This design was run with a modified .lib file in place of the original IHP SG13G2 PDK's. Gate delays, capacitances and power were changed (see the excerpt below), so these are not the results of the original IHP SG13G2. The PDK's .lef, .gds and wire RC files are unchanged.

## src/rtl/timer_scheduler_pkg.sv

```systemverilog
// Shared encodings for the timer scheduler: channel modes, channel FSM states
// and the channel-index width helper.
package timer_scheduler_pkg;

   localparam logic MODE_ONESHOT  = 1'b0;
   localparam logic MODE_PERIODIC = 1'b1;

   localparam logic ST_IDLE = 1'b0;
   localparam logic ST_RUN  = 1'b1;

   function automatic int ch_w(input int n);
      return (n > 1) ? $clog2(n) : 1;
   endfunction

endpackage

```

## src/rtl/timer_scheduler_tick_divider.sv

```systemverilog
// Prescaler for the timer scheduler: counts 0..CYCLES_PER_TICK-1 and raises tick
// for the single cycle in which the count sits at its maximum.
module tick_divider #(
   parameter int CYCLES_PER_TICK = 100_000_000
) (
   input  logic clk,
   input  logic rst,
   output logic tick
);

   localparam int CW = $clog2(CYCLES_PER_TICK);
   localparam logic [CW-1:0] CNT_MAX = CW'(CYCLES_PER_TICK - 1);

   logic [CW-1:0] r_cnt;

   // NOTE: sequential state uses non-blocking assignments so every register
   // samples the pre-edge values of the others.
   always_ff @(posedge clk) begin
      if (rst) begin
         r_cnt <= '0;
      end else if (r_cnt == CNT_MAX) begin
         r_cnt <= '0;
      end else begin
         r_cnt <= r_cnt + CW'(1);
      end
   end

   assign tick = (r_cnt == CNT_MAX);

endmodule

```

## src/rtl/timer_scheduler.sv

```systemverilog
// Multi-channel tick timer: one-shot/periodic channels whose expirations are
// arbitrated round-robin onto a single registered valid/ready event port.
module timer_scheduler
   import timer_scheduler_pkg::*;
#(
   parameter int CYCLES_PER_TICK = 100_000_000,
   parameter int NUM_CH          = 4,
   parameter int CNT_W           = 16,
   localparam int CH_W           = ch_w(NUM_CH)
) (
   input  logic              clk,
   input  logic              rst,
   input  logic              cfg_we,
   input  logic [CH_W-1:0]   cfg_ch,
   input  logic [CNT_W-1:0]  cfg_period,
   input  logic              cfg_mode,
   input  logic [NUM_CH-1:0] start,
   input  logic [NUM_CH-1:0] stop,
   output logic              tick,
   output logic [NUM_CH-1:0] busy,
   output logic [NUM_CH-1:0] overrun,
   output logic              evt_valid,
   output logic [CH_W-1:0]   evt_ch,
   input  logic              evt_ready
);

   logic              w_tick;
   logic [NUM_CH-1:0] w_pending;
   logic [NUM_CH-1:0] w_expire;
   logic [NUM_CH-1:0] w_take;
   logic [CNT_W-1:0]  w_cfg_period;
   logic              w_slot_free;
   logic              w_found;
   logic [CH_W-1:0]   w_pick;

   logic              r_valid;
   logic [CH_W-1:0]   r_ch;
   logic [CH_W-1:0]   r_rr;

   tick_divider #(
      .CYCLES_PER_TICK(CYCLES_PER_TICK)
   ) u_tick_divider (
      .clk (clk),
      .rst (rst),
      .tick(w_tick)
   );

   assign tick         = w_tick;
   assign w_cfg_period = (cfg_period == '0) ? CNT_W'(1) : cfg_period;

   for (genvar i = 0; i < NUM_CH; i++) begin : g_ch
      logic             r_state;
      logic             r_mode;
      logic             r_pending;
      logic             r_overrun;
      logic [CNT_W-1:0] r_period;
      logic [CNT_W-1:0] r_remain;
      logic             w_cfg_hit;

      assign w_cfg_hit   = cfg_we && (cfg_ch == CH_W'(i));
      assign w_expire[i] = (r_state == ST_RUN) && w_tick && (r_remain == CNT_W'(1));

      always_ff @(posedge clk) begin
         if (rst) begin
            r_state   <= ST_IDLE;
            r_mode    <= MODE_ONESHOT;
            r_period  <= CNT_W'(1);
            r_remain  <= '0;
            r_pending <= 1'b0;
            r_overrun <= 1'b0;
         end else begin
            if (w_cfg_hit) begin
               r_period <= w_cfg_period;
               r_mode   <= cfg_mode;
            end
            // Stop overrides a same-cycle start entirely; an expiry is still recorded.
            if (stop[i]) begin
               r_state <= ST_IDLE;
            end else if (start[i]) begin
               r_state  <= ST_RUN;
               r_remain <= w_cfg_hit ? w_cfg_period : r_period;
            end else if (w_expire[i]) begin
               if (r_mode == MODE_PERIODIC) r_remain <= r_period;
               else                         r_state  <= ST_IDLE;
            end else if ((r_state == ST_RUN) && w_tick) begin
               r_remain <= r_remain - CNT_W'(1);
            end

            r_pending <= (r_pending && !w_take[i]) || w_expire[i];
            if (start[i] && !stop[i])                    r_overrun <= 1'b0;
            if (w_expire[i] && r_pending && !w_take[i]) r_overrun <= 1'b1;
         end
      end

      assign w_pending[i] = r_pending;
      assign busy[i]      = (r_state == ST_RUN);
      assign overrun[i]   = r_overrun;
   end

   // First pending channel at or after the round-robin pointer, with wrap-around.
   // NOTE: every always_comb output is defaulted up front so no latch is inferred.
   always_comb begin
      w_found = 1'b0;
      w_pick  = '0;
      for (int k = 0; k < NUM_CH; k++) begin
         int j;
         j = int'(r_rr) + k;
         if (j >= NUM_CH) j = j - NUM_CH;
         if (!w_found && w_pending[CH_W'(j)]) begin
            w_found = 1'b1;
            w_pick  = CH_W'(j);
         end
      end
   end

   assign w_slot_free = !r_valid || evt_ready;
   assign w_take      = (w_slot_free && w_found) ? (NUM_CH'(1) << w_pick) : '0;

   always_ff @(posedge clk) begin
      if (rst) begin
         r_valid <= 1'b0;
         r_ch    <= '0;
         r_rr    <= '0;
      end else if (w_slot_free) begin
         r_valid <= w_found;
         if (w_found) begin
            r_ch <= w_pick;
            r_rr <= (w_pick == CH_W'(NUM_CH - 1)) ? '0 : w_pick + CH_W'(1);
         end
      end
   end

   assign evt_valid = r_valid;
   assign evt_ch    = r_ch;

endmodule

```

## config.mk

```make
export PLATFORM = ihp-sg13g2
export DESIGN_NAME = timer_scheduler
export DESIGN_NICKNAME = d
export VERILOG_FILES = /design/src/rtl/timer_scheduler_pkg.sv /design/src/rtl/timer_scheduler_tick_divider.sv /design/src/rtl/timer_scheduler.sv
export SDC_FILE = /design/constraint.sdc
export NUM_CORES = 1
export LEC_CHECK = 0
export BUFFER_PORTS_ARGS = -buffer_cell sg13g2_buf_2
export CORE_ASPECT_RATIO = 0.8
export CORE_MARGIN = 22
export CORE_UTILIZATION = 59
export DETAILED_ROUTE_END_ITERATION = 7
export GPL_ROUTABILITY_DRIVEN = 0
export HOLD_SLACK_MARGIN = 0.08
export LIB_FILES = /design/modified/sg13g2_stdcell_typ_1p20V_25C.lib
export PLACE_DENSITY = 0.76
export SYNTH_ARGS = -nofsm -noshare
export SYNTH_HDL_FRONTEND = slang
export SYNTH_SLANG_ARGS = --single-unit
```

## constraint.sdc

```tcl
create_clock -name clk -period 2.8 [get_ports clk]
set_clock_uncertainty 0.15 [all_clocks]
set_input_delay 0.14 -clock clk [delete_from_list [all_inputs] [get_ports clk]]
set_output_delay 0.14 -clock clk [all_outputs]
set_load 0.02 [all_outputs]
```

## ihp-sg13g2_excerpts/config.mk

```make
# Some lines of ihp-sg13g2/config.mk
# A value set with ?= is a default, which the design's own settings replace.
export DONT_USE_CELLS += \
sg13g2_lgcp_1 \
sg13g2_sighold \
sg13g2_slgcp_1 \
sg13g2_dfrbp_2
export IO_PLACER_V ?= Metal2
export IO_PLACER_H ?= Metal3
export MIN_ROUTING_LAYER    ?= Metal2
export MAX_ROUTING_LAYER    ?= Metal5
```

## ihp-sg13g2_excerpts/tech.lef

```lef
# Some lines of ihp-sg13g2/lef/sg13g2_tech.lef
LAYER Metal2
  TYPE ROUTING ;
  DIRECTION VERTICAL ;
  PITCH 0.48 ;
  WIDTH 0.20 ;
END Metal2
LAYER Metal3
  TYPE ROUTING ;
  DIRECTION HORIZONTAL ;
  PITCH 0.42 ;
  WIDTH 0.20 ;
END Metal3
LAYER Metal4
  TYPE ROUTING ;
  DIRECTION VERTICAL ;
  PITCH 0.48 ;
  WIDTH 0.20 ;
END Metal4
LAYER Metal5
  TYPE ROUTING ;
  DIRECTION HORIZONTAL ;
  PITCH 0.42 ;
  WIDTH 0.20 ;
END Metal5
# Some lines of ihp-sg13g2/lef/sg13g2_stdcell.lef
SITE CoreSite
  CLASS CORE ;
  SIZE 0.48 BY 3.78 ;
END CoreSite
```

## ihp-sg13g2_excerpts/setRC.tcl

```tcl
# Some lines of ihp-sg13g2/setRC.tcl
# Resistance in kohm and capacitance in pF, per um of wire. Final timing uses extracted values instead.
set_layer_rc -layer Metal2 -resistance 2.53519E-03 -capacitance 1.69121E-04
set_layer_rc -layer Metal3 -resistance 1.54329E-03 -capacitance 1.82832E-04
set_layer_rc -layer Metal4 -resistance 6.31424E-04 -capacitance 1.66454E-04
set_layer_rc -layer Metal5 -resistance 6.84051E-04 -capacitance 8.57431E-05
set_wire_rc -signal -resistance 2.07259E-03 -capacitance 1.73072E-04
set_wire_rc -clock -resistance 2.48603E-03 -capacitance 1.44812E-04
```

## ihp-sg13g2_excerpts/modified/cells.lib

```liberty
/* Modified .lib (not the original IHP SG13G2 values) */
/* An excerpt, not the whole library; the values are the modified ones that the flow read. It holds,
   for a selection of cell families, the type with the most instances after synthesis (run 1). Some
   cells of the worst setup path after layout (run 1) are included. Some of that path's arcs have
   their delay table, with only the index points near the path's slews and loads. The other tables
   are samples, cut to their first index points. Other cells, attributes and tables are omitted. */
/* /design/modified/sg13g2_stdcell_typ_1p20V_25C.lib (modified) */
library (sg13g2_stdcell_typ_1p20V_25C) {
  delay_model : table_lookup;
  capacitive_load_unit (1,pf);
  leakage_power_unit : "1pW";
  time_unit : "1ns";
  voltage_unit : "1V";
  nom_voltage : 1.2;
  power_lut_template (POWER_7x7ds1) {
    variable_1 : input_transition_time;
    variable_2 : total_output_net_capacitance;
  }
  lu_table_template (TIMING_DELAY_7x7ds1) {
    variable_1 : input_net_transition;
    variable_2 : total_output_net_capacitance;
  }
  power_lut_template (passive_POWER_7x1ds1) {
    variable_1 : input_transition_time;
  }
  cell (sg13g2_a21oi_1) {
    area : 9.072;
    cell_leakage_power : 131.649;
    pin (Y) {
      direction : "output";
      function : "!((A1*A2)+B1)";
      max_capacitance : 0.3;
      timing () {
        related_pin : "A2";
        timing_sense : negative_unate;
        timing_type : combinational;
        cell_fall (TIMING_DELAY_7x7ds1) {
          index_1 ("0.0186, 0.0966, 0.174");
          index_2 ("0.001, 0.0234");
          values ( \
            "0.0393538, 0.124419", \
            "0.0652727, 0.158025", \
            "0.0823103, 0.187131" \
          );
        }
      }
      internal_power () {
        related_pin : "B1";
        rise_power (POWER_7x7ds1) {
          index_1 ("0.0186, 0.0966");
          index_2 ("0.001, 0.0234");
          values ( \
            "0.0035497, 0.00425793", \
            "0.00345561, 0.00386402" \
          );
        }
      }
    }
    pin (A1) {
      direction : "input";
      capacitance : 0.00262211;
    }
    pin (A2) {
      direction : "input";
      capacitance : 0.00265306;
    }
    pin (B1) {
      direction : "input";
      capacitance : 0.00250411;
    }
  }
  cell (sg13g2_and2_1) {
    area : 9.072;
    cell_leakage_power : 137.61;
    pin (X) {
      direction : "output";
      function : "(A*B)";
      max_capacitance : 0.3;
      timing () {
        related_pin : "A";
        timing_sense : positive_unate;
        timing_type : combinational;
        cell_rise (TIMING_DELAY_7x7ds1) {
          index_1 ("0.0186, 0.0966");
          index_2 ("0.001, 0.0234, 0.039");
          values ( \
            "0.0908276, 0.185062, 0.244935", \
            "0.134927, 0.230496, 0.290265" \
          );
        }
      }
    }
    pin (A) {
      direction : "input";
      capacitance : 0.00261884;
    }
    pin (B) {
      direction : "input";
      capacitance : 0.0026122;
    }
  }
  cell (sg13g2_buf_1) {
    area : 7.2576;
    cell_leakage_power : 109.214;
    pin (X) {
      direction : "output";
      function : "A";
      max_capacitance : 0.3;
      timing () {
        related_pin : "A";
        timing_sense : positive_unate;
        timing_type : combinational;
        cell_fall (TIMING_DELAY_7x7ds1) {
          index_1 ("0.0966, 0.174");
          index_2 ("0.001, 0.0234, 0.039");
          values ( \
            "0.110271, 0.183355, 0.22844", \
            "0.135993, 0.210869, 0.256093" \
          );
        }
      }
    }
    pin (A) {
      direction : "input";
      capacitance : 0.00174281;
    }
  }
  cell (sg13g2_dfrbpq_1) {
    area : 48.9888;
    cell_leakage_power : 403.308;
    pin (Q) {
      direction : "output";
      function : "IQ";
      max_capacitance : 0.3;
      timing () {
        related_pin : "CLK";
        timing_sense : non_unate;
        timing_type : rising_edge;
        cell_rise (TIMING_DELAY_7x7ds1) {
          index_1 ("0.0186, 0.0966");
          index_2 ("0.0234, 0.039");
          values ( \
            "0.190538, 0.22779", \
            "0.223344, 0.260695" \
          );
        }
      }
    }
    pin (CLK) {
      direction : "input";
      capacitance : 0.00227114;
      internal_power () {
        rise_power (passive_POWER_7x1ds1) {
          index_1 ("0.0186, 0.0966, 0.174");
          values ( \
            "0.0122619, 0.0118332, 0.0118625" \
          );
        }
      }
    }
    pin (D) {
      direction : "input";
      capacitance : 0.00116409;
    }
    pin (RESET_B) {
      direction : "input";
      capacitance : 0.00417106;
    }
    ff (IQ,IQN) {
      clear : "RESET_B'";
      clocked_on : "CLK";
      next_state : "D";
    }
  }
  cell (sg13g2_dlygate4sd3_1) {
    area : 16.3296;
    pin (X) {
      direction : "output";
      function : "A";
      max_capacitance : 0.3;
      timing () {
        related_pin : "A";
        timing_sense : positive_unate;
        timing_type : combinational;
        cell_fall (TIMING_DELAY_7x7ds1) {
          index_1 ("0.0186, 0.0966");
          index_2 ("0.001, 0.0234");
          values ( \
            "0.46302, 0.563797", \
            "0.518677, 0.619423" \
          );
        }
      }
    }
    pin (A) {
      direction : "input";
      capacitance : 0.00115635;
    }
  }
  cell (sg13g2_inv_1) {
    area : 5.4432;
    cell_leakage_power : 60.4831;
    pin (Y) {
      direction : "output";
      function : "!(A)";
      max_capacitance : 0.3;
      timing () {
        related_pin : "A";
        timing_sense : negative_unate;
        timing_type : combinational;
        cell_rise (TIMING_DELAY_7x7ds1) {
          index_1 ("0.0186, 0.0966, 0.174");
          index_2 ("0.001, 0.0234, 0.039");
          values ( \
            "0.0259115, 0.10697, 0.161453", \
            "0.0501901, 0.160498, 0.217151", \
            "0.0623187, 0.202898, 0.266159" \
          );
        }
      }
    }
    pin (A) {
      direction : "input";
      capacitance : 0.00266673;
    }
  }
  cell (sg13g2_mux2_1) {
    area : 18.144;
    cell_leakage_power : 236.485;
    pin (X) {
      direction : "output";
      function : "(!S*A0)+(S*A1)";
      max_capacitance : 0.3;
      timing () {
        related_pin : "A0";
        timing_sense : positive_unate;
        timing_type : combinational;
        cell_rise (TIMING_DELAY_7x7ds1) {
          index_1 ("0.0186, 0.0966");
          index_2 ("0.001, 0.0234");
          values ( \
            "0.0653205, 0.123709", \
            "0.0946831, 0.153347" \
          );
        }
      }
    }
    pin (A0) {
      direction : "input";
      capacitance : 0.00244688;
    }
    pin (A1) {
      direction : "input";
      capacitance : 0.00253846;
    }
    pin (S) {
      direction : "input";
      capacitance : 0.00444427;
    }
  }
  cell (sg13g2_nand2_1) {
    area : 7.2576;
    cell_leakage_power : 60.1217;
    pin (Y) {
      direction : "output";
      function : "!(A*B)";
      max_capacitance : 0.3;
    }
    pin (A) {
      direction : "input";
      capacitance : 0.00320338;
    }
    pin (B) {
      direction : "input";
      capacitance : 0.00330571;
    }
  }
  cell (sg13g2_nand2b_1) {
    area : 9.072;
    pin (Y) {
      direction : "output";
      function : "!(!A_N*B)";
      max_capacitance : 0.3;
      timing () {
        related_pin : "A_N";
        timing_sense : positive_unate;
        timing_type : combinational;
        cell_rise (TIMING_DELAY_7x7ds1) {
          index_1 ("0.0186, 0.0966, 0.174");
          index_2 ("0.001, 0.0234, 0.039");
          values ( \
            "0.0796975, 0.179871, 0.246459", \
            "0.130725, 0.231772, 0.298645", \
            "0.162907, 0.264878, 0.331646" \
          );
        }
      }
    }
    pin (A_N) {
      direction : "input";
      capacitance : 0.00248882;
    }
    pin (B) {
      direction : "input";
      capacitance : 0.00335816;
    }
  }
  cell (sg13g2_nor2_1) {
    area : 7.2576;
    cell_leakage_power : 116.093;
    pin (Y) {
      direction : "output";
      function : "!(A+B)";
      max_capacitance : 0.3;
    }
    pin (A) {
      direction : "input";
      capacitance : 0.00231092;
    }
    pin (B) {
      direction : "input";
      capacitance : 0.00221849;
    }
  }
  cell (sg13g2_nor3_1) {
    area : 9.072;
    pin (Y) {
      direction : "output";
      function : "!(A+B+C)";
      max_capacitance : 0.3;
      timing () {
        related_pin : "B";
        timing_sense : negative_unate;
        timing_type : combinational;
        cell_rise (TIMING_DELAY_7x7ds1) {
          index_1 ("0.0186, 0.0966, 0.174");
          index_2 ("0.001, 0.0234, 0.039");
          values ( \
            "0.106993, 0.405247, 0.610394", \
            "0.144724, 0.448341, 0.654039", \
            "0.168634, 0.4877, 0.693519" \
          );
        }
      }
    }
    pin (A) {
      direction : "input";
      capacitance : 0.00228834;
    }
    pin (B) {
      direction : "input";
      capacitance : 0.00229692;
    }
    pin (C) {
      direction : "input";
      capacitance : 0.00220306;
    }
  }
  cell (sg13g2_nor4_2) {
    area : 21.7728;
    pin (Y) {
      direction : "output";
      function : "!(A+B+C+D)";
      max_capacitance : 0.6;
      timing () {
        related_pin : "B";
        timing_sense : negative_unate;
        timing_type : combinational;
        cell_rise (TIMING_DELAY_7x7ds1) {
          index_1 ("0.174, 0.3294");
          index_2 ("0.001, 0.0468, 0.078");
          values ( \
            "0.222426, 0.643713, 0.921624", \
            "0.256552, 0.704111, 0.983517" \
          );
        }
      }
    }
    pin (A) {
      direction : "input";
      capacitance : 0.00437675;
    }
    pin (B) {
      direction : "input";
      capacitance : 0.00434504;
    }
    pin (C) {
      direction : "input";
      capacitance : 0.00431077;
    }
    pin (D) {
      direction : "input";
      capacitance : 0.00420582;
    }
  }
  cell (sg13g2_o21ai_1) {
    area : 9.072;
    cell_leakage_power : 102.578;
    pin (Y) {
      direction : "output";
      function : "!((A1+A2)*B1)";
      max_capacitance : 0.3;
      timing () {
        related_pin : "A1";
        timing_sense : negative_unate;
        timing_type : combinational;
        cell_rise (TIMING_DELAY_7x7ds1) {
          index_1 ("0.0186, 0.0966");
          index_2 ("0.001, 0.0234");
          values ( \
            "0.0969202, 0.324259", \
            "0.138255, 0.371246" \
          );
        }
      }
      internal_power () {
        related_pin : "B1";
        rise_power (POWER_7x7ds1) {
          index_1 ("0.0186, 0.0966");
          index_2 ("0.001, 0.0234");
          values ( \
            "0.00188149, 0.00245205", \
            "0.0017111, 0.00218983" \
          );
        }
      }
    }
    pin (A1) {
      direction : "input";
      capacitance : 0.00364127;
    }
    pin (A2) {
      direction : "input";
      capacitance : 0.00360785;
    }
    pin (B1) {
      direction : "input";
      capacitance : 0.0034664;
    }
  }
  cell (sg13g2_or2_1) {
    area : 9.072;
    cell_leakage_power : 179.236;
    pin (X) {
      direction : "output";
      function : "(A+B)";
      max_capacitance : 0.3;
      timing () {
        related_pin : "A";
        timing_sense : positive_unate;
        timing_type : combinational;
        cell_rise (TIMING_DELAY_7x7ds1) {
          index_1 ("0.0186, 0.0966, 0.174");
          index_2 ("0.001, 0.0234, 0.039");
          values ( \
            "0.0636944, 0.138245, 0.187325", \
            "0.105689, 0.180832, 0.229971", \
            "0.132772, 0.208896, 0.257989" \
          );
        }
      }
    }
    pin (A) {
      direction : "input";
      capacitance : 0.00229594;
    }
    pin (B) {
      direction : "input";
      capacitance : 0.00213632;
    }
  }
  cell (sg13g2_tiehi) {
    area : 7.2576;
    cell_leakage_power : 80.7119;
    pin (L_HI) {
      direction : "output";
      function : "1";
    }
  }
  cell (sg13g2_xnor2_1) {
    area : 14.5152;
    cell_leakage_power : 161.657;
    pin (Y) {
      direction : "output";
      function : "!(A^B)";
      max_capacitance : 0.3;
      timing () {
        related_pin : "A";
        timing_sense : non_unate;
        timing_type : combinational;
        cell_rise (TIMING_DELAY_7x7ds1) {
          index_1 ("0.0186, 0.0966");
          index_2 ("0.001, 0.0234, 0.039");
          values ( \
            "0.0582038, 0.199464, 0.295691", \
            "0.0876734, 0.233884, 0.330501" \
          );
        }
      }
    }
    pin (A) {
      direction : "input";
      capacitance : 0.00646506;
    }
    pin (B) {
      direction : "input";
      capacitance : 0.00585156;
    }
  }
}
```

The following results are with the modified .lib, not the original.
## Word-level counts from Yosys, hierarchy flattened

Cells that the tools add are included.

| storage, ports and cells | value |
|---|---|
| bits in registers | 176 |
| word-level logic and storage cells | 215 |

| operators by class | value |
|---|---|
| equal/unequal tests | 17 |
| shift operators | 1 |
| muxes and demuxes | 67 |
| magnitude comparators | 8 |
| reductions and logical operators | 77 |
| add/subtract/negate cells | 13 |
| bitwise operators | 4 |

Operator list:

| cell | count |
|---|---|
| 16-bit 2-to-1 mux | 21 |
| 16-bit by 1-bit == test with 1-bit output (second input constant) | 4 |
| 16-bit by 1-bit subtractor with 16-bit output (second input constant) | 4 |
| 1-bit logical AND | 32 |
| 1-bit 2-to-1 mux | 32 |
| 27-bit by 1-bit adder with 27-bit output (second input constant) | 1 |
| 27-bit == test (second input constant) | 1 |
| 2-bit 2-to-1 mux | 9 |
| 16-bit zero test | 1 |
| 2-bit by 4-bit less-than comparator with 1-bit output (second input constant) | 4 |
| 2-bit nonzero test | 8 |
| 1-bit zero test | 12 |
| 3-bit by 2-bit inequality test with 1-bit output (second input constant) | 4 |
| 3-bit AND reduction | 4 |
| 3-bit nonzero test | 4 |
| 2-bit AND reduction | 5 |
| 2-bit OR reduction | 5 |
| 3-bit >= comparator (second input constant) | 3 |
| 1-bit binary-select mux with 2-bit select | 4 |
| 2-bit inequality test (second input constant) | 4 |
| 2-bit by 1-bit subtractor with 2-bit output (second input constant) | 4 |
| 2-bit by 2-bit adder with 3-bit output (second input constant) | 2 |
| 2-bit == test (second input constant) | 3 |
| 1-bit logical OR | 5 |
| other kinds (8) | 11 |

## Longest topological paths before layout

Gate-level depths: netlist (run 1).

| logic depth | value |
|---|---|
| depth in word-level cells | 20 |
| depth in mapped cells | 11 |

## Cells and area by module

Synthesis (run 1) repeated with hierarchy kept, for this count alone.

| unflattened totals | value |
|---|---|
| cell total of the unflattened synthesis | 1272 |
| area, all modules | 19137.8 sq um |

Modules (own cells, without submodules):

| module | cells each | seq. area each (sq um) | times used | area an instance (sq um) |
|---|---|---|---|---|
| timer_scheduler | 1132 | 7299.3 | 1 | 16641.1 |
| tick_divider | 140 | 1322.7 | 1 | 2496.6 |

## Worst setup path after synthesis (run 1)

OpenSTA, ideal clock, no wires.

| timing | value |
|---|---|
| path type | register to register |
| from | reg u_tick_divider.r_cnt[14] |
| to | reg g_ch[0].r_remain[15] |
| required time | 2519 ps |
| library setup time | 131 ps |
| stages on the path, launching flop included | 12 |
| setup slack | 783 ps |
| arrival | 1736 ps |
| path buffers | 4 |
| period minus slack after synthesis | 2017 ps |
| cells stage by stage | dfrbpq_1 -> buf_8 -> and4_1 -> and4_1 -> buf_8 -> nand3_1 -> buf_4 -> inv_2 -> and4_1 -> buf_1 -> a21oi_1 -> nor4_1 |

| on the way | value |
|---|---|
| word-level cells in the longest chain between the ends | 5 |

RTL lines:

| item | RTL line | source |
|---|---|---|
| start, declared | timer_scheduler_tick_divider.sv:14 | `logic [CW-1:0] r_cnt;` |
| start signal, assigned | timer_scheduler_tick_divider.sv:24 | `r_cnt <= r_cnt + CW'(1);` |
| 27-bit == test (*) | timer_scheduler_tick_divider.sv:28 | `assign tick = (r_cnt == CNT_MAX);` |
| 1-bit logical AND (*) | timer_scheduler.sv:61, timer_scheduler.sv:85 |  |
| 1-bit logical AND | timer_scheduler.sv:61 | `assign w_expire[i] = (r_state == ST_RUN) && w_tick && (r_remain == CNT_W'(1));` |
| 3-bit by 2-bit inequality test with 1-bit output (no source line) (tied with other cells) | n/a |  |
| 3-bit AND reduction (no source line) or 16-bit 2-to-1 mux (tied branches) | n/a |  |
| end signal, assigned | timer_scheduler.sv:81 | `r_remain <= w_cfg_hit ? w_cfg_period : r_period;` |
| end signal, assigned | timer_scheduler.sv:83 | `if (r_mode == MODE_PERIODIC) r_remain <= r_period;` |
| end signal, assigned | timer_scheduler.sv:86 | `r_remain <= r_remain - CNT_W'(1);` |
| end, declared | timer_scheduler.sv:57 | `logic [CNT_W-1:0] r_remain;` |

Every way passes the cells marked *; elsewhere a longest branch is shown, timed or not.
A chain may end at the register's enable or synchronous reset.

## Worst setup path in the final report (run 1)

| timing | value |
|---|---|
| from | reg u_tick_divider.r_cnt[20] |
| to | reg g_ch[1].r_state |

| on the way | value |
|---|---|
| word-level cells in the longest chain between the ends | 5 |

RTL lines:

| item | RTL line | source |
|---|---|---|
| 27-bit == test | timer_scheduler_tick_divider.sv:28 |  |
| 1-bit logical AND (2 in a row) | timer_scheduler.sv:61 |  |
| 2-bit nonzero test (no source line) | n/a |  |
| 2-bit AND reduction (no source line) | n/a |  |
| end signal, assigned | timer_scheduler.sv:65 | `r_state <= ST_IDLE;` |
| end signal, assigned | timer_scheduler.sv:78 | `r_state <= ST_IDLE;` |
| end signal, assigned | timer_scheduler.sv:80 | `r_state <= ST_RUN;` |
| end, declared | timer_scheduler.sv:52 | `logic r_state;` |

No other way between the ends.

## The excerpt's cells in the synthesized netlist (run 1)

Instances and area:

| library cell | count | total area (sq um) |
|---|---|---|
| dfrbpq_1 | 176 | 8622.0 |
| buf_1 | 124 | 899.9 |
| o21ai_1 | 121 | 1097.7 |
| a21oi_1 | 120 | 1088.6 |
| nor2_1 | 112 | 812.9 |
| nand2_1 | 77 | 558.8 |
| and2_1 | 72 | 653.2 |
| mux2_1 | 58 | 1052.4 |
| nor3_1 | 28 | 254.0 |
| inv_1 | 24 | 130.6 |
| xnor2_1 | 21 | 304.8 |
| nand2b_1 | 16 | 145.2 |
| or2_1 | 15 | 136.1 |
| nor4_2 | 7 | 152.4 |
| tiehi | 1 | 7.3 |
| other types (21) | 274 | 3244.0 |
| all cells | 1246 | 19159.9 |

## Slew, load and delay along the final worst setup path (run 1)

Loads are pin plus wire capacitance. Wire resistance can move a delay away from a plain table lookup.

| start of the path | value |
|---|---|
| path type | register to register |
| clock arrival at the launching flip-flop | 0.4592 ns |

Arcs:

| library cell | timing arc | edges | input wire delay (ns) | input slew (ns) | fanout | load capacitance (pF) | cell delay (ns) | output arrival (ns) |
|---|---|---|---|---|---|---|---|---|
| dfrbpq_1 | CLK->Q | rise->rise | 0.0000 | 0.0354 | 7 | 0.0386 | 0.2334 | 0.6926 |
| nand3_1 | A->Y | rise->fall | 0.0007 | 0.1388 | 3 | 0.0146 | 0.2667 | 0.9600 |
| nor4_2 | B->Y | fall->rise | 0.0002 | 0.2350 | 2 | 0.0152 | 0.3699 | 1.3301 |
| nand3_1 | C->Y | rise->fall | 0.0003 | 0.3025 | 1 | 0.0030 | 0.2055 | 1.5358 |
| buf_2 | A->X | fall->fall | 0.0000 | 0.1311 | 7 | 0.0429 | 0.2137 | 1.7496 |
| buf_1 | A->X | fall->fall | 0.0002 | 0.1029 | 6 | 0.0314 | 0.2084 | 1.9581 |
| nor3_1 | B->Y | fall->rise | 0.0008 | 0.1334 | 1 | 0.0032 | 0.1862 | 2.1451 |
| nand2b_1 | A_N->Y | rise->rise | 0.0000 | 0.1524 | 1 | 0.0058 | 0.1755 | 2.3206 |
| a21oi_1 | A2->Y | rise->fall | 0.0001 | 0.0776 | 1 | 0.0044 | 0.0726 | 2.3933 |
| dlygate4sd3_1 | A->X | fall->fall | 0.0000 | 0.0578 | 1 | 0.0030 | 0.5002 | 2.8936 |

| at the end point | value |
|---|---|
| arrival | 2.8936 ns |
| required time | 3.0058 ns |
| setup slack | 0.1122 ns |

The following results are with the modified .lib, not the original.
==> flow_metrics.env, run 1 <==
export IMPL_cts_tree="built"
export IMPL_dp_hpwl_mm=29.42
export IMPL_tap_cells=0
export IMPL_syn2layout_area_growth_pct=16.70
export IMPL_yosysWarnings=1
export IMPL_tightest_slew_ns=0.5733
export IMPL_wire_per_inst_um=26.28
export IMPL_startpoint_type="flip-flop"
export IMPL_grt_max_degree=17
export IMPL_p_leak_nw=890.1
export IMPL_max_slew_margin=0.7714
export IMPL_crit_required_ns=3.01
export IMPL_violations="max-fanout violations"
export IMPL_antenna_cells=0
export IMPL_place_ws_ns=-0.1498
export IMPL_synth_top_area_frac=0.4500
export IMPL_cp_num_buf_inv=3
export IMPL_ios=43
export IMPL_crit_type="flip-flop to flip-flop"
export IMPL_drtAntennaViolNets=0
export IMPL_nets=1522
export IMPL_finalWirelength_mm=39.55
export IMPL_vdd_ir_drop_max_mv=21.93
export IMPL_grt_usage=0.1036
export IMPL_drv_slew=0
export IMPL_port_buffers=42
export IMPL_synthFlopType="dfrbpq_1"
export IMPL_cpPeakStageDelay_ns=0.50
export IMPL_seq_area_frac_synth=0.4500
export IMPL_grt_overflow=0
export IMPL_ys_seq_elements=176
export IMPL_cts_made_buffers=49
export IMPL_fmax_mhz=372.1
export IMPL_first_global_vias=9426
export IMPL_critical_path_arrival_ns=2.89
export IMPL_drv_fanout=1
export IMPL_clkSinkCount=176
export IMPL_power_density_nw_per_um2=375.6
export IMPL_drive_above_1_share=0.07575
export IMPL_drt_drc_violations_left=0
export IMPL_die_h_um=205.2
export IMPL_worst_path_max_fanout=7
export IMPL_root_buffer="buf_8"
export IMPL_drt_iter0_drc=545
export IMPL_h_tree_depth=5
export IMPL_routed_via_density=6.165
export IMPL_yosysTopAreaCell="dfrbpq_1"
export IMPL_hp_class="flip-flop to flip-flop"
export IMPL_status="complete, but fails checks"
export IMPL_clockBufferDepth=3
export IMPL_synth_top_cells_by_area="dfrbpq_1, o21ai_1, a21oi_1, mux2_1, buf_1"
export IMPL_syn_cell_area_sq_um=19160
export IMPL_design_die_area_sq_um=50370
export IMPL_syn_inst=1246
export IMPL_path_cells="nand3_1 > nor4_2 > nand3_1 > buf_2 > buf_1 > nor3_1 > nand2b_1 > a21oi_1 > dlygate4sd3_1"
export IMPL_vias=9278
export IMPL_postSynthAreaPerCell_sq_um=15.38
export IMPL_crit_family="simple AND/OR/NAND/NOR gates"
export IMPL_dr_pass1_iters=4
export IMPL_max_cap_violations=0
export IMPL_finalSetupTns_ns=0
export IMPL_setup_viol=0
export IMPL_cpMostUsedCell="nand3_1"
export IMPL_path_clk_slew_ns=0.04
export IMPL_fin_crit_ns=2.688
export IMPL_die_x_um=245.5
export IMPL_initial_utilization=0.6001
export IMPL_synth_cell_types=36
export IMPL_antenna_found_initial=0
export IMPL_clkLatencyLatePin_ns=0.46
export IMPL_coreArea_sq_um=31930
export IMPL_cp_end_kind="flip-flop"
export IMPL_most_common_layout_cells="dfrbpq_1, tiehi, o21ai_1"
export IMPL_grt_pass1_wl_mm=61.96
export IMPL_finalHoldViolCount=0
export IMPL_crit_path_top_delay_cell="dlygate4sd3_1"
export IMPL_rows=42
export IMPL_final_period_utilization=0.9599
export IMPL_worst_slack_ns=0.1122
-- worst paths after layout --
kind                                 start           endpoint  slack [ns]  cells past startpoint
setup / recovery  u_tick_divider.r_cnt[20]    g_ch[1].r_state        0.11                      9
hold / removal           g_ch[2].r_overrun  g_ch[2].r_overrun        0.13                      2
setup reg to reg  u_tick_divider.r_cnt[20]    g_ch[1].r_state        0.11                      9
hold reg to reg          g_ch[2].r_overrun  g_ch[2].r_overrun        0.13                      2
-- synth_stat cells (9+ instances only) --
cell,count
nand4_1,20
dfrbpq_1,176
inv_1,24
nand2b_1,16
and2_1,72
xor2_1,19
buf_1,124
nor2b_1,34
nand3_1,48
buf_2,19
nor4_1,24
o21ai_1,121
buf_8,9
a21oi_1,120
nor3_1,28
a21o_1,11
and4_1,12
or2_1,15
nand2_1,77
mux2_1,58
a221oi_1,27
xnor2_1,21
nor2_1,112
and3_1,13
-- registers in the layout (all words and copies together) (netlist names) --
name,flops
g_ch.r_mode,4
g_ch.r_remain,64
g_ch.r_pending,4
evt_valid,1
g_ch.r_overrun,4
g_ch.r_period,64
r_rr,2
evt_ch,2
u_tick_divider.r_cnt,27
g_ch.r_state,4
-- report_power, final --
group          switching [mW]  internal, mW
clock                   0.731          3.05
combinational           0.342         0.325
sequential             0.0570          3.89
-- per-layer routing --
layer	GRT usage	wire length (um)	up-vias
Metal5	0	14	-
Metal3	0.1749	18260	263
Metal1	-	-	4743
Metal2	0.2440	19690	4267
Metal4	0.003317	1582	5
-- per-stage QoR --
step	instances	utilization	total power [mW]	area, sq um	hold WS (ns)
global route	1505	0.7003	8.591	22360	0.1412
CTS	1497	0.6981	8.386	22290	0.1307
global placement	1397	0.6306	4.575	20140	0.1180
finish	1505	0.7003	8.399	22360	0.1250
floorplan	1421	-	4.455	20430	0.05524
detailed placement	1397	0.6306	4.584	20140	0.1234
-- tightest hold or removal path, stage by stage, from the launching register on --
cell	delay (ns)
dfrbpq_1	0.15
nand2_1	0.05
a21oi_1	0.04
-- cells by family after synthesis --
kind of cell,after synthesis,synth area share
simple gates,506,0.2424
compound gates,285,0.1454
buf+inv,180,0.07652
flops,176,0.4500
mux,58,0.05492
xor+xnor,40,0.03030
other cells,1,0.0003788
-- cell type report --
type	count	area (sq um)
inverter	25	137.9
multi-input combinational	889	9070
fill	1526	9571
sequential	176	8622
timing repair buffer	174	1660
clock buffer	49	1504
clock inverter	16	87.09
tie	176	1277
-- what timing repair did --
| item | in CTS | in global routing |
|---|---|---|
| pin swaps | 1 | 4 |
| resized for setup | 0 | 3 |
| hold buffers | 34 | 0 |
| setup buffers | 1 | 8 |
| setup endpoints to repair | 13 | 52 |
| hold endpoints to repair | 131 | 0 |
Power figures use the tool's default switching activity.
==> run 2: changes to the inputs <==
==> constraint.sdc (replaced) <==
create_clock -name clk -period 2.8 [get_ports clk]
set_clock_uncertainty 0.15 [all_clocks]
set_input_delay 0.14 -clock clk [delete_from_list [all_inputs] [get_ports clk]]
set_output_delay 0.14 -clock clk [all_outputs]
set_load 0.1 [all_outputs]
The following results are with the modified .lib, not the original.
==> run 2 against run 1 <==
  * Maximum frequency is 0.57% higher
  * The run still ends with max-fanout violations unresolved
  * Highest routed layer unchanged
  * Power hardly changed
  * Non-clock buffer count is 2 higher
  * Core utilization is 0.12 points higher
==> flow_metrics.env, run 2 (same netlist as run 1, synthesis figures left out) <==
export IMPL_worst_path_max_fanout=7
export IMPL_seq_power_share=0.470
export IMPL_vias=9304
export IMPL_drtAntennaViolNets=0
export IMPL_antenna_found_initial=0
export IMPL_most_common_layout_cells="dfrbpq_1, tiehi, o21ai_1"
export IMPL_multi_input_area_sq_um=9070
export IMPL_crit_required_ns=3.00
export IMPL_clkPwrFrac=0.450
export IMPL_initial_utilization=0.6001
export IMPL_drv_slew=0
export IMPL_fin_crit_ns=2.672
export IMPL_die_h_um=205.2
export IMPL_coreArea_sq_um=31930
export IMPL_tap_cells=0
export IMPL_wire_per_inst_um=26.23
export IMPL_fmax_mhz=374.2
export IMPL_drt_iter0_drc=546
export IMPL_status="complete, but fails checks"
export IMPL_regArea_sq_um=8622
export IMPL_path_clk_slew_ns=0.04
export IMPL_wl_metal4_mm=1.669
export IMPL_finalWirelength_mm=39.53
export IMPL_drt_drc_violations_left=0
export IMPL_reg_top3="g_ch.r_period x64, g_ch.r_remain x64, u_tick_divider.r_cnt x27"
export IMPL_port_buffers=42
export IMPL_routed_via_density=6.174
export IMPL_antenna_cells=0
export IMPL_reg2reg_slack_ns=0.13
export IMPL_wl_metal2_mm=19.60
export IMPL_max_slew_margin=0.7751
export IMPL_clockBufferDepth=3
export IMPL_drive_above_1_share=0.07631
export IMPL_dr_pass1_iters=5
export IMPL_hp_class="flip-flop to flip-flop"
export IMPL_p_int_mw=7.269
export IMPL_grt_max_degree=17
export IMPL_crit_type="flip-flop to flip-flop"
export IMPL_p_leak_nw=887.4
export IMPL_p_switching_mw=1.134
export IMPL_vdd_ir_drop_max_mv=21.91
export IMPL_finalHoldViolCount=0
export IMPL_metal3RoutedLength_mm=18.25
export IMPL_rows=42
export IMPL_cts_made_buffers=49
export IMPL_cts_tree="built"
export IMPL_setup_viol=0
export IMPL_nets=1524
export IMPL_drv_fanout=1
export IMPL_grt_usage=0.1035
export IMPL_ios=43
export IMPL_grt_overflow=0
export IMPL_tightest_slew_ns=0.5639
export IMPL_final_period_utilization=0.9544
export IMPL_power_density_nw_per_um2=375.2
export IMPL_syn2layout_area_growth_pct=16.90
export IMPL_grt_pass1_wl_mm=61.92
export IMPL_startpoint_type="flip-flop"
export IMPL_critical_path_arrival_ns=2.88
export IMPL_cp_end_kind="flip-flop"
export IMPL_max_cap_violations=0
export IMPL_nFillCells=1522
export IMPL_die_x_um=245.5
export IMPL_violations="max-fanout violations"
export IMPL_clkLatencyLatePin_ns=0.46
export IMPL_dp_hpwl_mm=29.42
export IMPL_h_tree_depth=5
export IMPL_switching_share=0.1349
export IMPL_hold_ws_ns=0.1251
export IMPL_root_buffer="buf_8"
export IMPL_fin_total_pwr_mw=8.404
export IMPL_first_global_vias=9432
export IMPL_comb_power_share=0.080
export IMPL_clkSinkCount=176
export IMPL_design_die_area_sq_um=50370
[run 2: changes by cell type in the layout (fill, tap and decap cells not counted)]
cell	previous run	this run
buf_8	33	34
dlygate4sd3_1	34	35
[run 2: path summary, 6_finish.rpt]
path                                               start                 to  cells after the start
worst min register to register         g_ch[2].r_overrun  g_ch[2].r_overrun                      2
worst max register to register  u_tick_divider.r_cnt[14]    g_ch[3].r_state                     10
worst max-delay path            u_tick_divider.r_cnt[14]    g_ch[3].r_state                     10
worst min-delay path                   g_ch[2].r_overrun  g_ch[2].r_overrun                      2
[run 2: area by class of cell]
class / instances / area share
multi-input combinational: 889 / 0.4049
sequential: 176 / 0.3849
timing repair buffer: 176 / 0.07590
clock buffer: 49 / 0.06715
tie: 176 / 0.05703
inverter: 25 / 0.006156
clock inverter: 16 / 0.003888
[run 2: per-layer routing]
metal	global-route usage	vias up	part of all wire
Metal2	0.2438	4271	0.50
Metal5	0	-	0.00056
Metal3	0.1749	278	0.46
Metal4	0.003317	6	0.042
Metal1	-	4749	-
[run 2: power by group through the flow]
stage                     clock network (mW)  logic (mW)  registers [mW]
after CTS                               3.79       0.660            3.94
after floorplan                            0       0.516            3.95
final                                   3.78       0.676            3.95
after global routing                    3.91       0.735            3.95
after global placement                     0       0.600            3.98
after detailed placement                   0       0.607            3.98
[run 2: repair_timing]
action	4_1_cts	5_1_grt
resized for setup	2	4
hold buffers	35	0
endpoints found under the hold margin	131	0
setup endpoints to repair	14	53
setup buffers	2	8
pin swaps	2	4
[run 2: stage by stage]
stage,setup slack [ns],utilization,setup TNS [ns],cell area (sq um),std cells
global placement,0.03133,0.6306,0,20140,1397
CTS,0.01349,0.6991,0,22320,1499
finish,0.1276,0.7015,0,22400,1507
detailed placement,-0.1498,0.6306,-1.464,20140,1397
floorplan,0.7312,-,0,20430,1421
global route,-0.03505,0.7015,-0.08497,22400,1507
[run 2: critical path: stages (launching register included)]
cell,delay [ns]
dfrbpq_1,0.19
and4_1,0.32
and4_2,0.38
nand3_1,0.16
buf_2,0.21
inv_2,0.11
buf_1,0.18
nand3b_1,0.18
a21oi_1,0.10
nor3_1,0.07
dlygate4sd3_1,0.51
==> run 3: changes to the inputs <==
--- a/config.mk
+++ b/config.mk
@@ -16,4 +16,5 @@
 export PLACE_DENSITY = 0.76
 export SYNTH_ARGS = -nofsm -noshare
 export SYNTH_HDL_FRONTEND = slang
+export SYNTH_HIERARCHICAL = 1
 export SYNTH_SLANG_ARGS = --single-unit
The following results are with the modified .lib, not the original.
==> run 3 against run 2 <==
  * The run ends with max-fanout violations, negative setup slack unresolved
  * Worst setup slack worse by 0.15 ns
  * Sequential share of layout area is 0.80 points lower
  * Combinational power rose by 11%
  * Global-route usage grew 0.075 points
  * Clock power is essentially flat
  * Largest power group unchanged
==> flow_metrics.env, run 3 <==
export IMPL_crit_family="simple AND/OR/NAND/NOR gates"
export IMPL_yosysWarnings=4
export IMPL_nets=1595
export IMPL_critical_path_arrival_ns=3.02
export IMPL_synth_most_common_cell="dfrbpq_1"
export IMPL_drv_fanout=1
export IMPL_synthFlopType="dfrbpq_1"
export IMPL_r2r_start="u_tick_divider/r_cnt[20]"
export IMPL_final_period_utilization=1.008
export IMPL_setup_viol=1
export IMPL_synth_common_cells="dfrbpq_1, a21oi_1, nor2_1"
export IMPL_fin_crit_ns=2.823
export IMPL_switching_share=0.1382
export IMPL_initial_utilization=0.5994
export IMPL_grt_overflow=0
export IMPL_postSynthAreaPerCell_sq_um=15.05
export IMPL_tightest_slew_ns=0.6039
export IMPL_wire_per_inst_um=26.20
export IMPL_port_buffers=42
export IMPL_nFillCells=1485
export IMPL_rows=42
export IMPL_status="complete, but fails checks"
export IMPL_synth_top_cells_by_area="dfrbpq_1, a21oi_1, o21ai_1, nor2_1, nand2_1"
export IMPL_antenna_found_initial=0
export IMPL_p_switching_mw=1.170
export IMPL_grt_usage=0.1043
export IMPL_max_cap_violations=0
export IMPL_synth_top_area_frac=0.4505
export IMPL_cpPeakStageDelay_ns=0.30
export IMPL_syn_inst=1272
export IMPL_design_area_sq_um=22890
export IMPL_fin_total_pwr_mw=8.467
export IMPL_syn_cell_area_sq_um=19140
export IMPL_finalWirelength_mm=41.35
export IMPL_synth_cell_types=36
export IMPL_routed_via_density=6.307
export IMPL_root_buffer="buf_8"
export IMPL_seq_area_frac_synth=0.4505
export IMPL_path_clk_slew_ns=0.03
export IMPL_vias=9952
export IMPL_tap_cells=0
export IMPL_holdPathEnd="g_ch[1].r_overrun"
export IMPL_utilization=0.7170
export IMPL_ios=43
export IMPL_comb_power_share=0.089
export IMPL_cp_num_buf_inv=2
export IMPL_place_area_sq_um=20270
export IMPL_worst_path_max_fanout=6
export IMPL_r2r_end="g_ch[3].r_remain[13]"
export IMPL_finalHoldViolCount=0
export IMPL_grt_max_degree=17
export IMPL_crit_type="flip-flop to flip-flop"
export IMPL_cts_tree="built"
export IMPL_worst_slack_ns=-0.02327
export IMPL_grt_pass1_wl_mm=62.37
export IMPL_clkLatencyLatePin_ns=0.46
export IMPL_h_tree_depth=5
export IMPL_hp_class="flip-flop to flip-flop"
export IMPL_clkPwrFrac=0.446
export IMPL_most_common_layout_cells="tiehi, dfrbpq_1, a21oi_1"
export IMPL_design_die_area_sq_um=50320
export IMPL_finalSetupTns_ns=-0.02327
export IMPL_drt_iter0_drc=648
export IMPL_dp_hpwl_mm=29.66
export IMPL_die_h_um=205.1
export IMPL_clockBufferDepth=3
export IMPL_drv_slew=0
export IMPL_reg2reg_slack_ns=-0.02
export IMPL_fmax_mhz=354.2
export IMPL_cts_made_buffers=49
export IMPL_p_int_mw=7.297
export IMPL_ys_seq_elements=176
export IMPL_crit_path_top_delay_cell="nor4_2"
export IMPL_hold_start="g_ch[1].r_overrun"
export IMPL_whs_path_depth=1
export IMPL_rsz0062_at_grt="yes"
export IMPL_die_x_um=245.4
export IMPL_max_slew_margin=0.7591
export IMPL_startpoint_type="flip-flop"
export IMPL_reg_top3="g_ch.r_period x64, g_ch.r_remain x64, u_tick_divider/r_cnt x27"
export IMPL_cp_end_kind="flip-flop"
export IMPL_antenna_cells=0
export IMPL_crit_required_ns=3.00
export IMPL_violations="max-fanout violations, negative setup slack"
export IMPL_power_density_nw_per_um2=369.8
export IMPL_clkSinkCount=176
export IMPL_drive_above_1_share=0.1014
export IMPL_layout_commonest_cell="tiehi"
export IMPL_coreArea_sq_um=31930
export IMPL_ff2ff_path_depth=12
export IMPL_vdd_ir_drop_max_mv=9.013
export IMPL_drt_drc_violations_left=0
export IMPL_p_leak_nw=852.4
export IMPL_yosysTopAreaCell="dfrbpq_1"
export IMPL_drtAntennaViolNets=0
export IMPL_syn2layout_area_growth_pct=19.62
export IMPL_path_cells="nand4_1 > nor4_2 > nand4_1 > nor2_2 > buf_8 > nand2_2 > nor4_2 > a21oi_2 > o21ai_1 > buf_2 > nand3b_1 > and4_1"
export IMPL_seq_power_share=0.465
export IMPL_first_global_vias=9687
export IMPL_dr_pass1_iters=5
## run 3: cell count changes after synthesis, moves of 8 or more
cell and delta:
a21o_1 +10, a21oi_1 +22, a22oi_1 +9, buf_1 -26
buf_2 +11, inv_1 +14, mux2_1 -33, nand2_1 +26
nand3_1 +13, nand4_1 +8, nor2b_1 -18, o21ai_1 -23
xnor2_1 -10
## run 3: cell families (layout without fill, tap and decap cells)
kind of cell | Yosys count | after routing | synth area share
DFF | 176 | 176 | 0.4505
AOI/OAI and AO/OA | 303 | 303 | 0.1569
and+or+nand+nor | 557 | 557 | 0.2689
other | 2 | 176 | 0.0007585
muxes | 25 | 25 | 0.02370
xor gates and xnor gates | 29 | 29 | 0.02200
buffers and inverters | 180 | 312 | 0.07727
## run 3: layout make-up
cell class	instances	area, sq um	share of cell area
sequential	176	8629	0.3769
timing repair buffer	209	2061	0.09003
tie	176	1277	0.05579
inverter	38	206.8	0.009035
clock buffer	49	1504	0.06570
multi-input combinational	914	9128	0.3987
clock inverter	16	87.09	0.003804
## run 3: worst max path at each step
stage | from | endpoint | slack (ns) | depth (start not counted)
after floorplan | u_tick_divider/r_cnt[18] | g_ch[3].r_remain[13] | -0.31 | 12
after global placement | u_tick_divider/r_cnt[18] | g_ch[3].r_remain[8] | 0.13 | 13
after detailed placement | u_tick_divider/r_cnt[18] | g_ch[3].r_remain[0] | -0.07 | 12
after CTS | u_tick_divider/r_cnt[15] | g_ch[3].r_remain[13] | -0.007 | 12
after global routing | u_tick_divider/r_cnt[20] | g_ch[3].r_remain[12] | -0.19 | 13
final | u_tick_divider/r_cnt[20] | g_ch[3].r_remain[13] | -0.02 | 12
## run 3: power by group through the flow
| stage | logic (mW) | registers, mW | clock network (mW) |
|---|---|---|---|
| 3_5_place_dp | 0.655 | 3.98 | 0 |
| 5_1_grt | 0.809 | 3.94 | 3.91 |
| 2_1_floorplan | 0.578 | 3.95 | 0 |
| 6_report | 0.750 | 3.94 | 3.78 |
| 4_1_cts | 0.706 | 3.94 | 3.79 |
| 3_3_place_gp | 0.647 | 3.98 | 0 |
## run 3: repair_timing
action                                  in CTS  in global routing
endpoints found under the setup margin      14                 51
pin swaps                                    2                 28
endpoints found under the hold margin      115                  0
resized for setup                            1                 49
hold buffers                                32                  0
setup buffers                                3                 34
## run 3: per-layer routing
metal	share of wire	track usage	wire, um	up-vias
Metal2	0.50	0.2502	20750	4632
Metal1	-	-	-	4952
Metal4	0.046	0.001662	1885	0
Metal3	0.45	0.1740	18710	368
Metal5	0	0	0	-
## run 3: through the flow
| stage | worst slack [ns] | hold slack, ns | std cells |
|---|---|---|---|
| CTS | -0.006628 | 0.1249 | 1544 |
| detailed placement | -0.07018 | 0.1170 | 1444 |
| floorplan | -0.3058 | 0.05524 | 1446 |
| finish | -0.02327 | 0.1255 | 1578 |
| global route | -0.1891 | 0.1360 | 1578 |
| global placement | 0.1292 | 0.1191 | 1444 |
